`src/rtl/pic_ack_sequencer.sv`:
```
// Interrupt-acknowledge sequencer and in-service register for an 8-level 8259-style PIC.
// Converts a resolved priority level back into ISR set/clear actions, IRR clear pulses and the vector byte.
module pic_ack_sequencer (
    input  logic       clk,
    input  logic       rst_n,
    input  logic [7:0] irr,
    input  logic [4:0] icw2_base,
    input  logic       aeoi,
    input  logic       inta_n,
    input  logic       eoi_ns,
    input  logic       eoi_sp,
    input  logic [2:0] eoi_level,
    output logic       int_out,
    output logic [7:0] isr,
    output logic [7:0] clr_irr,
    output logic [7:0] data_out,
    output logic       data_oe
);

    // Handshake: inta_n is a level strobe synchronous to clk; each low pulse is one
    // acknowledge cycle, and only its sampled falling/rising edges advance the FSM.
    typedef enum logic [1:0] {
        IDLE = 2'd0,
        ACK1 = 2'd1,
        GAP  = 2'd2,
        ACK2 = 2'd3
    } state_t;

    state_t     state;
    logic       inta_prev;
    logic [2:0] level;
    logic       spurious;

    logic       fall;
    logic       rise;
    logic [2:0] winner;
    logic [3:0] cur_lvl;
    logic       req;
    logic [7:0] isr_low;
    logic [7:0] eoi_mask;
    logic [7:0] aeoi_mask;
    logic [7:0] set_mask;
    logic [7:0] isr_next;

    assign fall = inta_prev & ~inta_n;
    assign rise = ~inta_prev & inta_n;

    always_comb begin
        winner = 3'd0;
        for (int i = 7; i >= 0; i--) begin
            if (irr[i]) winner = i[2:0];
        end
        cur_lvl = 4'd8;
        for (int i = 7; i >= 0; i--) begin
            if (isr[i]) cur_lvl = i[3:0];
        end
    end

    assign req = (irr != 8'd0) && ({1'b0, winner} < cur_lvl);

    // Two's-complement trick isolates the lowest set (highest priority) ISR bit.
    assign isr_low = isr & (~isr + 8'd1);

    always_comb begin
        eoi_mask = 8'd0;
        if (eoi_sp)
            eoi_mask = 8'd1 << eoi_level;
        else if (eoi_ns)
            eoi_mask = isr_low;

        aeoi_mask = 8'd0;
        if (state == ACK2 && rise && aeoi && !spurious)
            aeoi_mask = 8'd1 << level;

        set_mask = 8'd0;
        if (state == IDLE && fall && int_out)
            set_mask = 8'd1 << winner;

        // Set is applied after clear so a same-bit collision leaves the bit set.
        isr_next = (isr & ~(eoi_mask | aeoi_mask)) | set_mask;
    end

    always_ff @(posedge clk) begin
        if (!rst_n) begin
            state     <= IDLE;
            inta_prev <= 1'b1;
            level     <= 3'd0;
            spurious  <= 1'b0;
            isr       <= 8'd0;
            int_out   <= 1'b0;
            clr_irr   <= 8'd0;
            data_out  <= 8'd0;
            data_oe   <= 1'b0;
        end else begin
            inta_prev <= inta_n;
            isr       <= isr_next;
            clr_irr   <= 8'd0;
            int_out   <= 1'b0;
            case (state)
                IDLE: begin
                    int_out <= req;
                    if (fall) begin
                        int_out <= 1'b0;
                        state   <= ACK1;
                        if (int_out) begin
                            level    <= winner;
                            spurious <= 1'b0;
                            clr_irr  <= 8'd1 << winner;
                        end else begin
                            level    <= 3'd7;
                            spurious <= 1'b1;
                        end
                    end
                end
                ACK1: begin
                    if (rise) state <= GAP;
                end
                GAP: begin
                    if (fall) begin
                        state    <= ACK2;
                        data_oe  <= 1'b1;
                        data_out <= {icw2_base, level};
                    end
                end
                ACK2: begin
                    if (rise) begin
                        state    <= IDLE;
                        data_oe  <= 1'b0;
                        data_out <= 8'd0;
                    end
                end
                default: state <= IDLE;
            endcase
        end
    end

endmodule

```
`config.mk`:
```
export PLATFORM = ihp-sg13g2
export DESIGN_NAME = pic_ack_sequencer
export DESIGN_NICKNAME = d
export VERILOG_FILES = /design/src/rtl/pic_ack_sequencer.sv
export SDC_FILE = /design/constraint.sdc
export NUM_CORES = 1
export LEC_CHECK = 0
export BUFFER_PORTS_ARGS = -buffer_cell sg13g2_buf_2
export CORE_ASPECT_RATIO = 0.8
export CORE_MARGIN = 20
export CORE_UTILIZATION = 53
export CTS_CLUSTER_DIAMETER = 200
export DETAILED_ROUTE_END_ITERATION = 6
export PLACE_DENSITY = 0.81
export SLEW_MARGIN = 30
export SYNTH_ARGS = -nofsm -noshare
export SYNTH_HDL_FRONTEND = slang
export SYNTH_SLANG_ARGS = --single-unit
export TNS_END_PERCENT = 5
```
`constraint.sdc`:
```
create_clock -name clk -period 1.27 [get_ports clk]
set_input_delay 0 -clock clk [delete_from_list [all_inputs] [get_ports clk]]
set_output_delay 0 -clock clk [all_outputs]
set_load 0.02 [all_outputs]
```
`ihp-sg13g2_excerpts/config.mk`:
```
# Excerpt of ihp-sg13g2/config.mk
# A value set with ?= is a default, which the design's own settings replace.
export DONT_USE_CELLS += \
sg13g2_lgcp_1 \
sg13g2_sighold \
sg13g2_slgcp_1 \
sg13g2_dfrbp_2
export MIN_ROUTING_LAYER    ?= Metal2
export MAX_ROUTING_LAYER    ?= Metal5
```
`ihp-sg13g2_excerpts/tech.lef`:
```
# Excerpt of ihp-sg13g2/lef/sg13g2_tech.lef
LAYER Metal1
  TYPE ROUTING ;
  DIRECTION HORIZONTAL ;
  PITCH 0.42 ;
  WIDTH 0.16 ;
END Metal1
LAYER Metal2
  TYPE ROUTING ;
  DIRECTION VERTICAL ;
  PITCH 0.48 ;
  WIDTH 0.20 ;
END Metal2
LAYER Metal3
  TYPE ROUTING ;
  DIRECTION HORIZONTAL ;
  PITCH 0.42 ;
  WIDTH 0.20 ;
END Metal3
LAYER Metal4
  TYPE ROUTING ;
  DIRECTION VERTICAL ;
  PITCH 0.48 ;
  WIDTH 0.20 ;
END Metal4
LAYER Metal5
  TYPE ROUTING ;
  DIRECTION HORIZONTAL ;
  PITCH 0.42 ;
  WIDTH 0.20 ;
END Metal5
# Excerpt of ihp-sg13g2/lef/sg13g2_stdcell.lef
SITE CoreSite
  CLASS CORE ;
  SIZE 0.48 BY 3.78 ;
END CoreSite
```
`ihp-sg13g2_excerpts/setRC.tcl`:
```
# Excerpt of ihp-sg13g2/setRC.tcl
# Resistance in kohm and capacitance in pF, per um of wire. Final timing uses extracted values instead.
set_layer_rc -layer Metal2 -resistance 2.53519E-03 -capacitance 1.69121E-04
set_layer_rc -layer Metal3 -resistance 1.54329E-03 -capacitance 1.82832E-04
set_layer_rc -layer Metal4 -resistance 6.31424E-04 -capacitance 1.66454E-04
set_layer_rc -layer Metal5 -resistance 6.84051E-04 -capacitance 8.57431E-05
set_wire_rc -signal -resistance 2.07259E-03 -capacitance 1.73072E-04
set_wire_rc -clock -resistance 2.48603E-03 -capacitance 1.44812E-04
```
`ihp-sg13g2_excerpts/cells.lib`:
```
/* Excerpt of the cell library that the flow read, with its values unchanged. Cells: for some kinds
   of gate, the type with the most instances after synthesis (run 1). Some cells of the worst setup
   path after layout (run 1) are included. Some of that path's arcs have their delay table, with
   only the index points near the path's slews and loads. Where several tables fit an arc's edges,
   the slowest sets its delay; tables that set no delay on this path are left out. Everything else
   is left out. */
/* ihp-sg13g2/lib/sg13g2_stdcell_typ_1p20V_25C.lib */
library (sg13g2_stdcell_typ_1p20V_25C) {
  delay_model : table_lookup;
  capacitive_load_unit (1,pf);
  leakage_power_unit : "1pW";
  time_unit : "1ns";
  voltage_unit : "1V";
  nom_temperature : 25;
  nom_voltage : 1.2;
  operating_conditions (sg13g2_stdcell_typ_1p20V_25C) {
    process : 1;
    temperature : 25;
    voltage : 1.2;
  }
  lu_table_template (TIMING_DELAY_7x7ds1) {
    variable_1 : input_net_transition;
    variable_2 : total_output_net_capacitance;
  }
  cell (sg13g2_a21oi_1) {
    area : 9.072;
    cell_leakage_power : 114.477;
    pin (Y) {
      direction : "output";
      function : "!((A1*A2)+B1)";
      max_capacitance : 0.3;
    }
    pin (A1) {
      direction : "input";
      capacitance : 0.00301392;
      rise_capacitance : 0.00298592;
      fall_capacitance : 0.00304192;
    }
    pin (A2) {
      direction : "input";
      capacitance : 0.00304949;
      rise_capacitance : 0.00309582;
      fall_capacitance : 0.00300316;
    }
    pin (B1) {
      direction : "input";
      capacitance : 0.00287829;
      rise_capacitance : 0.0029488;
      fall_capacitance : 0.00280779;
    }
  }
  cell (sg13g2_dfrbpq_1) {
    area : 48.9888;
    cell_leakage_power : 510.516;
    pin (Q) {
      direction : "output";
      function : "IQ";
      max_capacitance : 0.3;
      timing () {
        related_pin : "CLK";
        timing_sense : non_unate;
        timing_type : rising_edge;
        cell_rise (TIMING_DELAY_7x7ds1) {
          index_1 ("0.0186, 0.0966");
          index_2 ("0.001, 0.0234");
          values ( \
            "0.156312, 0.221556", \
            "0.193883, 0.259702" \
          );
        }
      }
    }
    pin (CLK) {
      direction : "input";
      capacitance : 0.00276968;
      rise_capacitance : 0.00296935;
      fall_capacitance : 0.00253673;
    }
    pin (D) {
      direction : "input";
      capacitance : 0.00141962;
      rise_capacitance : 0.00140953;
      fall_capacitance : 0.00142972;
    }
    pin (RESET_B) {
      direction : "input";
      capacitance : 0.00508666;
      rise_capacitance : 0.00509659;
      fall_capacitance : 0.00507838;
    }
    ff (IQ,IQN) {
      clear : "RESET_B'";
      clocked_on : "CLK";
      next_state : "D";
    }
  }
  cell (sg13g2_inv_1) {
    area : 5.4432;
    cell_leakage_power : 63.0032;
    pin (Y) {
      direction : "output";
      function : "!(A)";
      max_capacitance : 0.3;
    }
    pin (A) {
      direction : "input";
      capacitance : 0.00286745;
      rise_capacitance : 0.0029192;
      fall_capacitance : 0.00281571;
    }
  }
  cell (sg13g2_nand3b_1) {
    area : 12.7008;
    pin (Y) {
      direction : "output";
      function : "!(!A_N*B*C)";
      max_capacitance : 0.3;
      timing () {
        related_pin : "A_N";
        timing_sense : positive_unate;
        timing_type : combinational;
        cell_fall (TIMING_DELAY_7x7ds1) {
          index_1 ("0.0186, 0.0966, 0.174");
          index_2 ("0.001, 0.0234, 0.039");
          values ( \
            "0.0761481, 0.214057, 0.307378", \
            "0.107709, 0.245637, 0.339225", \
            "0.127132, 0.265134, 0.35891" \
          );
        }
      }
    }
    pin (A_N) {
      direction : "input";
      capacitance : 0.00222256;
      rise_capacitance : 0.00225252;
      fall_capacitance : 0.00219259;
    }
    pin (B) {
      direction : "input";
      capacitance : 0.00297309;
      rise_capacitance : 0.00307879;
      fall_capacitance : 0.00286738;
    }
    pin (C) {
      direction : "input";
      capacitance : 0.00298984;
      rise_capacitance : 0.00311115;
      fall_capacitance : 0.00286853;
    }
  }
  cell (sg13g2_nand4_1) {
    area : 10.8864;
    pin (Y) {
      direction : "output";
      function : "!(A*B*C*D)";
      max_capacitance : 0.3;
      timing () {
        related_pin : "D";
        timing_sense : negative_unate;
        timing_type : combinational;
        cell_fall (TIMING_DELAY_7x7ds1) {
          index_1 ("0.0186, 0.0966");
          index_2 ("0.001, 0.0234");
          values ( \
            "0.0829563, 0.26089", \
            "0.108794, 0.289985" \
          );
        }
      }
    }
    pin (A) {
      direction : "input";
      capacitance : 0.00287103;
      rise_capacitance : 0.00290247;
      fall_capacitance : 0.00283958;
    }
    pin (B) {
      direction : "input";
      capacitance : 0.00301034;
      rise_capacitance : 0.00310698;
      fall_capacitance : 0.00291369;
    }
    pin (C) {
      direction : "input";
      capacitance : 0.00302907;
      rise_capacitance : 0.00313842;
      fall_capacitance : 0.00291972;
    }
    pin (D) {
      direction : "input";
      capacitance : 0.00299934;
      rise_capacitance : 0.00312127;
      fall_capacitance : 0.00287742;
    }
  }
  cell (sg13g2_nor2b_2) {
    area : 12.7008;
    pin (Y) {
      direction : "output";
      function : "!(A+!B_N)";
      max_capacitance : 0.6;
      timing () {
        related_pin : "B_N";
        timing_sense : positive_unate;
        timing_type : combinational;
        cell_rise (TIMING_DELAY_7x7ds1) {
          index_1 ("0.0186, 0.0966");
          index_2 ("0.001, 0.0468");
          values ( \
            "0.0785573, 0.213982", \
            "0.116584, 0.252127" \
          );
        }
      }
    }
    pin (A) {
      direction : "input";
      capacitance : 0.00567165;
      rise_capacitance : 0.00582798;
      fall_capacitance : 0.00551533;
    }
    pin (B_N) {
      direction : "input";
      capacitance : 0.00268047;
      rise_capacitance : 0.00272502;
      fall_capacitance : 0.00263592;
    }
  }
  cell (sg13g2_o21ai_1) {
    area : 9.072;
    cell_leakage_power : 126.64;
    pin (Y) {
      direction : "output";
      function : "!((A1+A2)*B1)";
      max_capacitance : 0.3;
      timing () {
        related_pin : "B1";
        timing_sense : negative_unate;
        timing_type : combinational;
        when : "(!A1 * A2)";
        cell_rise (TIMING_DELAY_7x7ds1) {
          index_1 ("0.0186, 0.0966, 0.174");
          index_2 ("0.001, 0.0234, 0.039");
          values ( \
            "0.0262113, 0.103863, 0.156151", \
            "0.049992, 0.147256, 0.200681", \
            "0.0625123, 0.18345, 0.241251" \
          );
        }
      }
    }
    pin (A1) {
      direction : "input";
      capacitance : 0.00337155;
      rise_capacitance : 0.00346418;
      fall_capacitance : 0.00327892;
    }
    pin (A2) {
      direction : "input";
      capacitance : 0.0033406;
      rise_capacitance : 0.00352754;
      fall_capacitance : 0.00315366;
    }
    pin (B1) {
      direction : "input";
      capacitance : 0.00320963;
      rise_capacitance : 0.00329962;
      fall_capacitance : 0.00311964;
    }
  }
  cell (sg13g2_or2_1) {
    area : 9.072;
    pin (X) {
      direction : "output";
      function : "(A+B)";
      max_capacitance : 0.3;
      timing () {
        related_pin : "B";
        timing_sense : positive_unate;
        timing_type : combinational;
        cell_fall (TIMING_DELAY_7x7ds1) {
          index_1 ("0.174, 0.3294, 0.6408");
          index_2 ("0.001, 0.0234, 0.039");
          values ( \
            "0.140645, 0.207804, 0.244218", \
            "0.173712, 0.24389, 0.280525", \
            "0.219241, 0.296161, 0.333912" \
          );
        }
      }
    }
    pin (A) {
      direction : "input";
      capacitance : 0.00246875;
      rise_capacitance : 0.0024593;
      fall_capacitance : 0.00247819;
    }
    pin (B) {
      direction : "input";
      capacitance : 0.00229712;
      rise_capacitance : 0.00234896;
      fall_capacitance : 0.00224527;
    }
  }
}
```
Cells and area after synthesis (run 1), for the excerpt's cell types
- cells by type (cell ; count ; area of all instances (um^2)):
    dfrbpq_1 ; 33 ; 1616.6
    inv_1 ; 23 ; 125.2
    a21oi_1 ; 18 ; 163.3
    o21ai_1 ; 15 ; 136.1
    nand4_1 ; 6 ; 65.3
    nand3b_1 ; 4 ; 50.8
    or2_1 ; 4 ; 36.3
    nor2b_2 ; 1 ; 12.7
    types not in the excerpt (21) ; 89 ; 914.1
    total ; 193 ; 3120.4

Slew, load and delay along the final worst setup path (run 1)
With extracted wires. A load is pins plus wire; the timer also models wire resistance, so a delay can differ from the table's value at that load.
- path kind: register to register
- clock arrival at the launching flip-flop: 0.2180 ns
- arc by arc (cell ; arc ; edge in and out ; wire delay to the input (ns) ; slew at the input (ns) ; load (pF) ; cell delay (ns) ; arrival at the output (ns)):
    dfrbpq_1 ; CLK->Q ; rise->rise ; 0.0000 ; 0.0370 ; 0.0191 ; 0.2179 ; 0.4358
    nor2b_2 ; B_N->Y ; rise->rise ; 0.0002 ; 0.0851 ; 0.0122 ; 0.1442 ; 0.5803
    nand4_1 ; D->Y ; rise->fall ; 0.0001 ; 0.0694 ; 0.0133 ; 0.1983 ; 0.7787
    or2_1 ; B->X ; fall->fall ; 0.0001 ; 0.1772 ; 0.0237 ; 0.2092 ; 0.9879
    nand3b_1 ; A_N->Y ; fall->fall ; 0.0003 ; 0.0880 ; 0.0080 ; 0.1472 ; 1.1354
    o21ai_1 ; B1->Y ; fall->rise ; 0.0000 ; 0.1326 ; 0.0035 ; 0.0679 ; 1.2034
- arrival time: 1.2034 ns
- required time: 1.3605 ns
- path slack: 0.1570 ns

==> results of run 1 <==
==> power groups by stage <==
| stage | Combinational [uW] | Clock (uW) | Sequential (uW) |
|---|---|---|---|
| after global placement | 146 | 0 | 1460 |
| after detailed placement | 149 | 0 | 1460 |
| after global routing | 183 | 593 | 1450 |
| after CTS | 163 | 545 | 1450 |
| after floorplan | 85.3 | 0 | 1470 |
| final | 166 | 534 | 1450 |
==> worst max-delay path: cells and delay by family, from the launching register on <==
kind / cells / cell delay, ns
simple gates: 4 / 0.70
flops: 1 / 0.22
compound gates: 1 / 0.07
==> cell families after synthesis <==
logic type | share of synthesized area (%)
simple gates | 27.3
compound gates | 15.7
flops | 51.8
buf+inv | 4.48
xor+xnor | 0.465
other cells | 0.233
==> registers in the layout, summed over array words and instances, names as in the netlist <==
register / count
spurious: 1
data_out: 8
clr_irr: 8
isr: 8
inta_prev: 1
data_oe: 1
level: 3
int_out: 1
state: 2
==> synthesized netlist by cell type, types with 2 or more instances <==
master	count
dfrbpq_1	33
nand2_1	6
nand2b_1	7
or2_1	4
o21ai_1	15
nor2_1	14
nand4_1	6
nor3_1	3
nor4_2	3
nand3_1	12
buf_1	2
a22oi_1	10
nor3_2	5
inv_1	23
a21oi_1	18
a21o_1	3
or4_1	3
nand3b_1	4
and2_1	3
nor2b_1	9
a221oi_1	2
==> metrics by stage <==
step | util [%] | std cells
floorplan | - | 225
global placement | 69.0 | 273
detailed placement | 69.0 | 273
CTS | 74.1 | 296
global route | 74.1 | 296
finish | 74.1 | 296
==> metal layers <==
metal | share of wire, % | wire length [um] | vias up | track usage, %
Metal1 | - | - | 872 | -
Metal4 | 3.3 | 218 | 8 | 0
Metal2 | 51 | 3410 | 727 | 16.8
Metal3 | 45 | 2990 | 58 | 11.6
Metal5 | 0.36 | 24 | - | 0
==> layout by cell type, fill, tap and decap left out, types with 9 or more instances in the layout <==
master     n
nor2_1    14
dfrbpq_1  33
buf_2     47
a21oi_1   18
nor2b_1    9
o21ai_1   15
a22oi_1   10
inv_1     30
buf_4      9
tiehi     33
nand3_1   12
==> area by class of cell <==
type | instances | area [um2] | area share [%]
Timing Repair Buffer | 57 | 562 | 13.8
Inverter | 23 | 125 | 3.08
Clock inverter | 7 | 38.1 | 0.936
Sequential cell | 33 | 1620 | 39.7
Clock buffer | 9 | 131 | 3.21
Tie cell | 33 | 240 | 5.88
Multi-Input combinational cell | 134 | 1360 | 33.3
==> worst max path at each step <==
stage	startpoint	end	slack (ns)	depth (start not counted)
after global routing	inta_prev	isr[6]	0.08	5
after global placement	inta_prev	isr[4]	0.24	5
final	inta_prev	isr[6]	0.16	5
after CTS	inta_prev	isr[6]	0.17	5
after detailed placement	inta_prev	isr[6]	0.19	5
after floorplan	inta_prev	isr[6]	0.34	5
==> metrics.md, run 1 <==
| Metric | Value |
|---|---|
| Synth cell types | `29` |
| Hold Path Sink | `level[2]` |
| Cells after Synth | `193` |
| Setup tns final | `0 ns` |
| Crit path max-delay cell type | `dfrbpq_1` |
| Cts-stage hold buffer count | `7` |
| Synth top area share | `51.8%` |
| Worst-Skew Late Latency | `0.22 ns` |
| Ratio of cells with drive above 1 in the final layout | `23.3%` |
| R2R Setup Slk | `0.16 ns` |
| RD Place Congestion | `0.531` |
| Slew HR | `84.2%` |
| Critical Path Start Type | `register` |
| Seq pwr share | `67.4%` |
| Launch point of the worst hold path | `irr[1]` |
| CP Max Fanout | `5` |
| Die span in y | `109 um` |
| All-Layer GR Usage | `6.95%` |
| #FFs+latches synth | `33` |
| Post-route cell area | `4070 um2` |
| CP cell instances | `nor2b_2 -> nand4_1 -> or2_1 -> nand3b_1 -> o21ai_1` |
| Final ANT Viol Nets | `0` |
| DP Worst Slack | `0.191 ns` |
| Average size of a mapped cell | `16.2 um2` |
| Top post-synthesis cells by area | `dfrbpq_1 (52%), a21oi_1 (5.2%), o21ai_1 (4.4%)` |
| Worst vdd ir | `0.00484 V` |
| Taps Inserted | `0` |
| P_sw | `372 uW` |
| Synth Cell Area | `3120 um2` |
| Clk slew on worst S/H paths | `0.04 ns` |
| Leak | `0.110 uW` |
| Nets | `313` |
| RSZ-0062 raised after global routing | `no` |
| Slew Viols, Final | `0` |
| H-tree depth | `3` |
| Fin crit period | `1.11 ns` |
| Post-CTS sizing | `0` |
| Site row count | `17` |
| CTS Buffer Depth | `2` |
| R2R cell count | `5` |
| Initial detailed-routing violation count | `120` |
| Clock sinks | `33` |
| Arrival time worst endpoint | `1.20 ns` |
| Pre-antenna DRT Iters | `4` |
| Num CTS Buffers | `9` |
| Switching share of power | `17.3%` |
| CTS tree | `done` |
| WL/cell | `22.5 um` |
| Total die area | `13700 um2` |
| Ant diodes | `0` |
| Status | `finished, final reports clean` |
| Most used DFF post-synth | `dfrbpq_1` |
| I/O Pins | `48` |
| Post-CTS Repair Setup Buffers | `0` |
| Clk pwr share | `24.9%` |
| Final-report setup violation count | `0` |
| Vias in the first global route | `1732` |
| Slew @ Worst Pin | `0.396 ns` |
| Area delta synth->final | `30.4%` |
| Initial antenna violation count | `0` |
| Max-fanout violation count | `0` |
| First-pass GRT wire length | `10600 um` |
| Clk_skew | `0.00584 ns` |
| Effective utilization at floorplan | `56.8%` |
| WL final | `6650 um` |
| GRT overflow | `0` |
| Pwr Total | `2150 uW` |
| Yosys top cell by area | `dfrbpq_1` |
| Die width | `126 um` |
| Req. time, crit path | `1.36 ns` |
| Sequential-to-total area share from yosys stat | `51.8%` |
| Hpwl dp | `5320 um` |
| Max-Cap Viols | `0` |
| Final worst setup slack | `0.157 ns` |
| Detailed-route via count | `1665` |
| # DRC | `0` |
| Input/output buffers | `47` |
| Combinational share of power | `7.7%` |
| Filler cell count | `264` |
| Worst hold path cell count | `4` |
| Biggest cell delay along the critical path | `0.22 ns` |
| Int Pwr | `1780 uW` |
| Worst hold slack | `0.0509 ns` |
| Tightest Hold Check Type | `in -> reg` |
| Via density | `5.63` |
| Pin count of the biggest net entering global routing | `9` |
| FMAX | `898 MHz` |
| Crit end category | `register` |
| Final hold violations | `0` |
| Placed standard-cell area | `3790 um2` |
| Core area | `5490 um2` |
| Yosys warns | `1` |
| Reg-to-reg startpoint | `inta_prev` |
| FF-to-FF End | `isr[6]` |
| CTS root buf | `buf_4` |
| Pwr/cell area | `528 nW/um2` |
| Fin crit share | `87.6%` |
| Kind of critical path | `reg -> reg` |
Power figures use the tool's default switching activity.
==> run 2: changes to the inputs <==
Settings changed: CORE_UTILIZATION 53 to 50, PLACE_DENSITY 0.81 to 0.77.
==> metrics.md, run 2 (same netlist as run 1, synthesis figures left out) <==
| Metric | Value |
|---|---|
| Tightest Hold Check Type | `in -> reg` |
| Clock sinks | `33` |
| CP cell instances | `nor4_1 -> a21oi_1 -> nor3_1 -> o21ai_1 -> o21ai_1` |
| Status | `finished, final reports clean` |
| Die width | `128 um` |
| Worst-Skew Late Latency | `0.22 ns` |
| Critical Path Sink | `int_out` |
| Site row count | `17` |
| Die span in y | `111 um` |
| CTS root buf | `buf_4` |
| Final core utilization | `72.1%` |
| RD Place Congestion | `0.504` |
| Non-filler cells, final | `296` |
| Hpwl dp | `5150 um` |
| Max-fanout violation count | `0` |
| Num CTS Buffers | `9` |
| Cell family with most CP delay | `simple AND/OR/NAND/NOR gates` |
| Pin count of the biggest net entering global routing | `9` |
| Final ANT Viol Nets | `0` |
| All-Layer GR Usage | `6.44%` |
| Ratio of cells with drive above 1 in the final layout | `23.3%` |
| Filler cell count | `269` |
| Biggest cell delay along the critical path | `0.28 ns` |
| FMAX | `895 MHz` |
| WL final | `6350 um` |
| Final-report setup violation count | `0` |
| FF-to-FF End | `int_out` |
| Crit end category | `register` |
| WL/cell | `21.4 um` |
| GRT overflow | `0` |
| Crit path max-delay cell type | `nor4_1` |
| # DRC | `0` |
| Wl on Metal2 | `3180 um` |
| RSZ-0062 raised after global routing | `no` |
| H-tree depth | `3` |
| Taps Inserted | `0` |
| Leak | `0.120 uW` |
| Critical Path Start Type | `register` |
| Clk slew on worst S/H paths | `0.04 ns` |
| First-pass GRT wire length | `9920 um` |
| Pwr/cell area | `526 nW/um2` |
| Detailed-route via count | `1606` |
| Commonest non-fill, non-tap cell in the layout | `buf_2` |
| Most frequent cells in the layout | `buf_2 (47), dfrbpq_1 (33), tiehi (33)` |
| Slew Viols, Final | `0` |
| Arrival time worst endpoint | `1.20 ns` |
| Max-Cap Viols | `0` |
| Kind of critical path | `reg -> reg` |
| Clk_skew | `0.00447 ns` |
| Pre-antenna DRT Iters | `4` |
| Crit path depth | `5` |
| Initial antenna violation count | `0` |
| Total die area | `14200 um2` |
| Core area | `5640 um2` |
| Slew HR | `85.5%` |
| Via density | `5.43` |
| Setup tns final | `0 ns` |
| Final hold violations | `0` |
| Worst hold slack | `0.0539 ns` |
| Slew @ Worst Pin | `0.364 ns` |
| CP bufs+invs | `0` |
| Initial detailed-routing violation count | `112` |
| Fin crit share | `87.9%` |
| CTS tree | `done` |
| Reg-to-reg startpoint | `isr[3]` |
| CP Max Fanout | `6` |
| Post-route cell area | `4070 um2` |
| Placed standard-cell area | `3790 um2` |
| Effective utilization at floorplan | `55.3%` |
| Fin crit period | `1.12 ns` |
| Area delta synth->final | `30.4%` |
| Vias in the first global route | `1617` |
| Post-CTS Repair Setup Buffers | `0` |
| Req. time, crit path | `1.36 ns` |
| Input/output buffers | `47` |
| Biggest regs | `clr_irr (8), data_out (8), isr (8)` |
| CP dominant cell by count | `o21ai_1` |
| Setup crit start | `isr[3]` |
| CTS Buffer Depth | `2` |
| R2R Setup Slk | `0.15 ns` |
| R2R cell count | `5` |
| Metal3 wire length | `3090 um` |
| Ant diodes | `0` |
| Placed cell count | `273` |
| I/O Pins | `48` |
| Metal4 WL | `72 um` |
| Nets | `313` |
| Worst vdd ir | `0.00421 V` |
run 2: cell counts in the layout (fill, tap and decap cells not counted):
No cell type changed its count.
run 2: repair_timing:
action	in CTS	in global routing
resized for setup	0	0
hold endpoints to repair	9	0
hold buffers	7	0
run 2: where the power goes:
group          total [uW]  internal [uW]  switching (uW)
combinational         163           71.3            91.8
clock                 531            276             255
sequential           1450           1430            17.3
total                2140           1780             364
run 2: layout make-up:
| class | count | area [um2] | area share, % |
|---|---|---|---|
| Clock buffer | 9 | 131 | 3.21 |
| Clock inverter | 7 | 38.1 | 0.936 |
| Inverter | 23 | 125 | 3.08 |
| Multi-Input combinational cell | 134 | 1360 | 33.3 |
| Sequential cell | 33 | 1620 | 39.7 |
| Tie cell | 33 | 240 | 5.88 |
| Timing Repair Buffer | 57 | 562 | 13.8 |
run 2: how the worst min path moves through the flow:
stage	from	to	slack (ns)	cells past startpoint
after floorplan	inta_n	inta_prev	0.11	2
after global placement	icw2_base[0]	data_out[3]	0.19	3
after detailed placement	icw2_base[4]	data_out[7]	0.20	3
after CTS	irr[0]	level[2]	0.05	4
after global routing	irr[0]	level[2]	0.05	4
final	irr[1]	level[2]	0.05	4
run 2: metrics by stage:
step	setup WS (ns)	total power, uW
finish	0.153	2140
global route	0.0995	2230
CTS	0.183	2150
detailed placement	0.207	1610
global placement	0.228	1610
floorplan	0.341	1550
run 2: layer usage:
metal / share of wire [%] / global-route usage, % / up-vias
Metal2: 50 / 15.2 / 706
Metal5: 0 / 0 / -
Metal4: 1.1 / 0 / 0
Metal3: 49 / 11.0 / 22
Metal1: - / - / 878
run 2: worst min-delay path, stage by stage:
cell     delay [ns]
buf_2          0.08
nor4_2         0.05
nand2_2        0.06
a21oi_1        0.06
==> run 3: changes to the inputs <==
Settings changed: CELL_PAD_IN_SITES_DETAIL_PLACEMENT set to 1, CELL_PAD_IN_SITES_GLOBAL_PLACEMENT set to 2, CORE_UTILIZATION 50 to 34, PLACE_DENSITY 0.77 to 0.81.
==> metrics.md, run 3 (same netlist as run 1, synthesis figures left out) <==
| Metric | Value |
|---|---|
| Status | `finished, final reports clean` |
| H-tree depth | `3` |
| Ant diodes | `0` |
| Area delta synth->final | `30.1%` |
| Post-CTS Repair Setup Buffers | `0` |
| Die width | `147 um` |
| Clk_skew | `0.00520 ns` |
| Total die area | `18500 um2` |
| Max-Cap Viols | `0` |
| CP cell instances | `nor2b_2 -> nand4_1 -> or2_1 -> nand3b_1 -> o21ai_1` |
| Most frequent cells in the layout | `buf_2 (47), dfrbpq_1 (33), tiehi (33)` |
| All-Layer GR Usage | `5.70%` |
| Switching share of power | `17.7%` |
| First-pass GRT wire length | `11400 um` |
| Die span in y | `126 um` |
| Detailed-route via count | `1630` |
| Fin crit period | `1.13 ns` |
| Clk pwr share | `25.3%` |
| Pin count of the biggest net entering global routing | `9` |
| Post-CTS sizing | `0` |
| Clk slew on worst S/H paths | `0.04 ns` |
| CTS Buffer Depth | `2` |
| P_sw | `383 uW` |
| Max-fanout violation count | `0` |
| Num CTS Buffers | `9` |
| Biggest cell delay along the critical path | `0.22 ns` |
| Input/output buffers | `47` |
| Tightest Hold Check Type | `in -> reg` |
| Final-report setup violation count | `0` |
| Post-route cell area | `4060 um2` |
| Commonest non-fill, non-tap cell in the layout | `buf_2` |
| CTS tree | `done` |
| Worst-Skew Late Latency | `0.23 ns` |
| Arrival time worst endpoint | `1.23 ns` |
| Nets | `313` |
| FF/Latch Area | `1620 um2` |
| Multi-input logic area | `1360 um2` |
| Cts-stage hold buffer count | `6` |
| # DRC | `0` |
| GRT overflow | `0` |
| CTS root buf | `buf_4` |
| Pwr Total | `2160 uW` |
| Biggest regs | `clr_irr (8), data_out (8), isr (8)` |
| Clock sinks | `33` |
| Kind of critical path | `reg -> reg` |
| Seq pwr share | `67.1%` |
| Pwr/cell area | `532 nW/um2` |
| Ratio of cells with drive above 1 in the final layout | `23.3%` |
| Int Pwr | `1780 uW` |
| Site row count | `21` |
| Hpwl dp | `5850 um` |
| FMAX | `883 MHz` |
| Pre-antenna DRT Iters | `4` |
| RSZ-0062 raised after global routing | `no` |
| Final ANT Viol Nets | `0` |
| WL final | `7440 um` |
| Placed cell count | `274` |
| Slew HR | `85.3%` |
| Critical Path Start Type | `register` |
| Combinational share of power | `7.6%` |
| Effective utilization at floorplan | `36.9%` |
| Filler cell count | `620` |
| Initial antenna violation count | `0` |
| Final hold violations | `0` |
| WL/cell | `25.1 um` |
| Vias in the first global route | `1796` |
| Core area | `8460 um2` |
| Placed standard-cell area | `3790 um2` |
| Fin crit share | `89.2%` |
| Initial detailed-routing violation count | `68` |
| RD Place Congestion | `0.508` |
| Worst vdd ir | `0.00331 V` |
| Non-filler cells, final | `296` |
| I/O Pins | `48` |
| Setup tns final | `0 ns` |
| Slew @ Worst Pin | `0.369 ns` |
| Crit path max-delay cell type | `dfrbpq_1` |
| Worst hold slack | `0.0588 ns` |
| Leak | `0.262 uW` |
| Slew Viols, Final | `0` |
| Req. time, crit path | `1.37 ns` |
| Taps Inserted | `0` |
| Crit end category | `register` |
| Via density | `5.51` |
| CP Max Fanout | `5` |
## run 3: cell types whose count changed in the layout (fill, tap and decap cells not counted), sizes merged
cell | before | now
dlygate4sd3 | 7 | 6
buf | 59 | 60
## run 3: worst paths after layout
path | slack (ns) | cells after the start | endpoint | start
worst max-delay path | 0.14 | 5 | isr[4] | inta_prev
worst min-delay path | 0.06 | 3 | state[0] | rst_n
worst max register to register | 0.14 | 5 | isr[4] | inta_prev
worst min register to register | 0.30 | 2 | data_out[6] | data_out[6]
## run 3: cell type report
type,instances,share of cell area [%]
Sequential cell,33,39.8
Multi-Input combinational cell,134,33.4
Timing Repair Buffer,57,13.6
Tie cell,33,5.90
Clock buffer,9,3.22
Inverter,23,3.08
Clock inverter,7,0.938
## run 3: worst max-delay path, delay by kind of cell, from the launching register on
| kind | cells | cell delay [ns] |
|---|---|---|
| simple gates | 4 | 0.73 |
| flops | 1 | 0.22 |
| compound gates | 1 | 0.06 |
## run 3: stage by stage
stage	utilization [%]	setup slack, ns
finish	48.0	0.137
global route	48.0	0.0338
CTS	48.0	0.137
detailed placement	44.9	0.157
global placement	44.9	0.194
floorplan	-	0.341
## run 3: power by group through the flow
stage / logic (uW) / clock network [uW] / registers, uW
after floorplan: 85.3 / 0 / 1470
after global placement: 153 / 0 / 1460
after detailed placement: 152 / 0 / 1470
after CTS: 164 / 560 / 1450
after global routing: 185 / 611 / 1450
final: 165 / 546 / 1450
## run 3: layer usage
layer | vias to the layer above | GRT usage, % | wire [um]
Metal1 | 872 | - | -
Metal4 | 0 | 0.251 | 133
Metal2 | 736 | 13.4 | 3760
Metal3 | 22 | 9.62 | 3540
Metal5 | - | 0 | 0
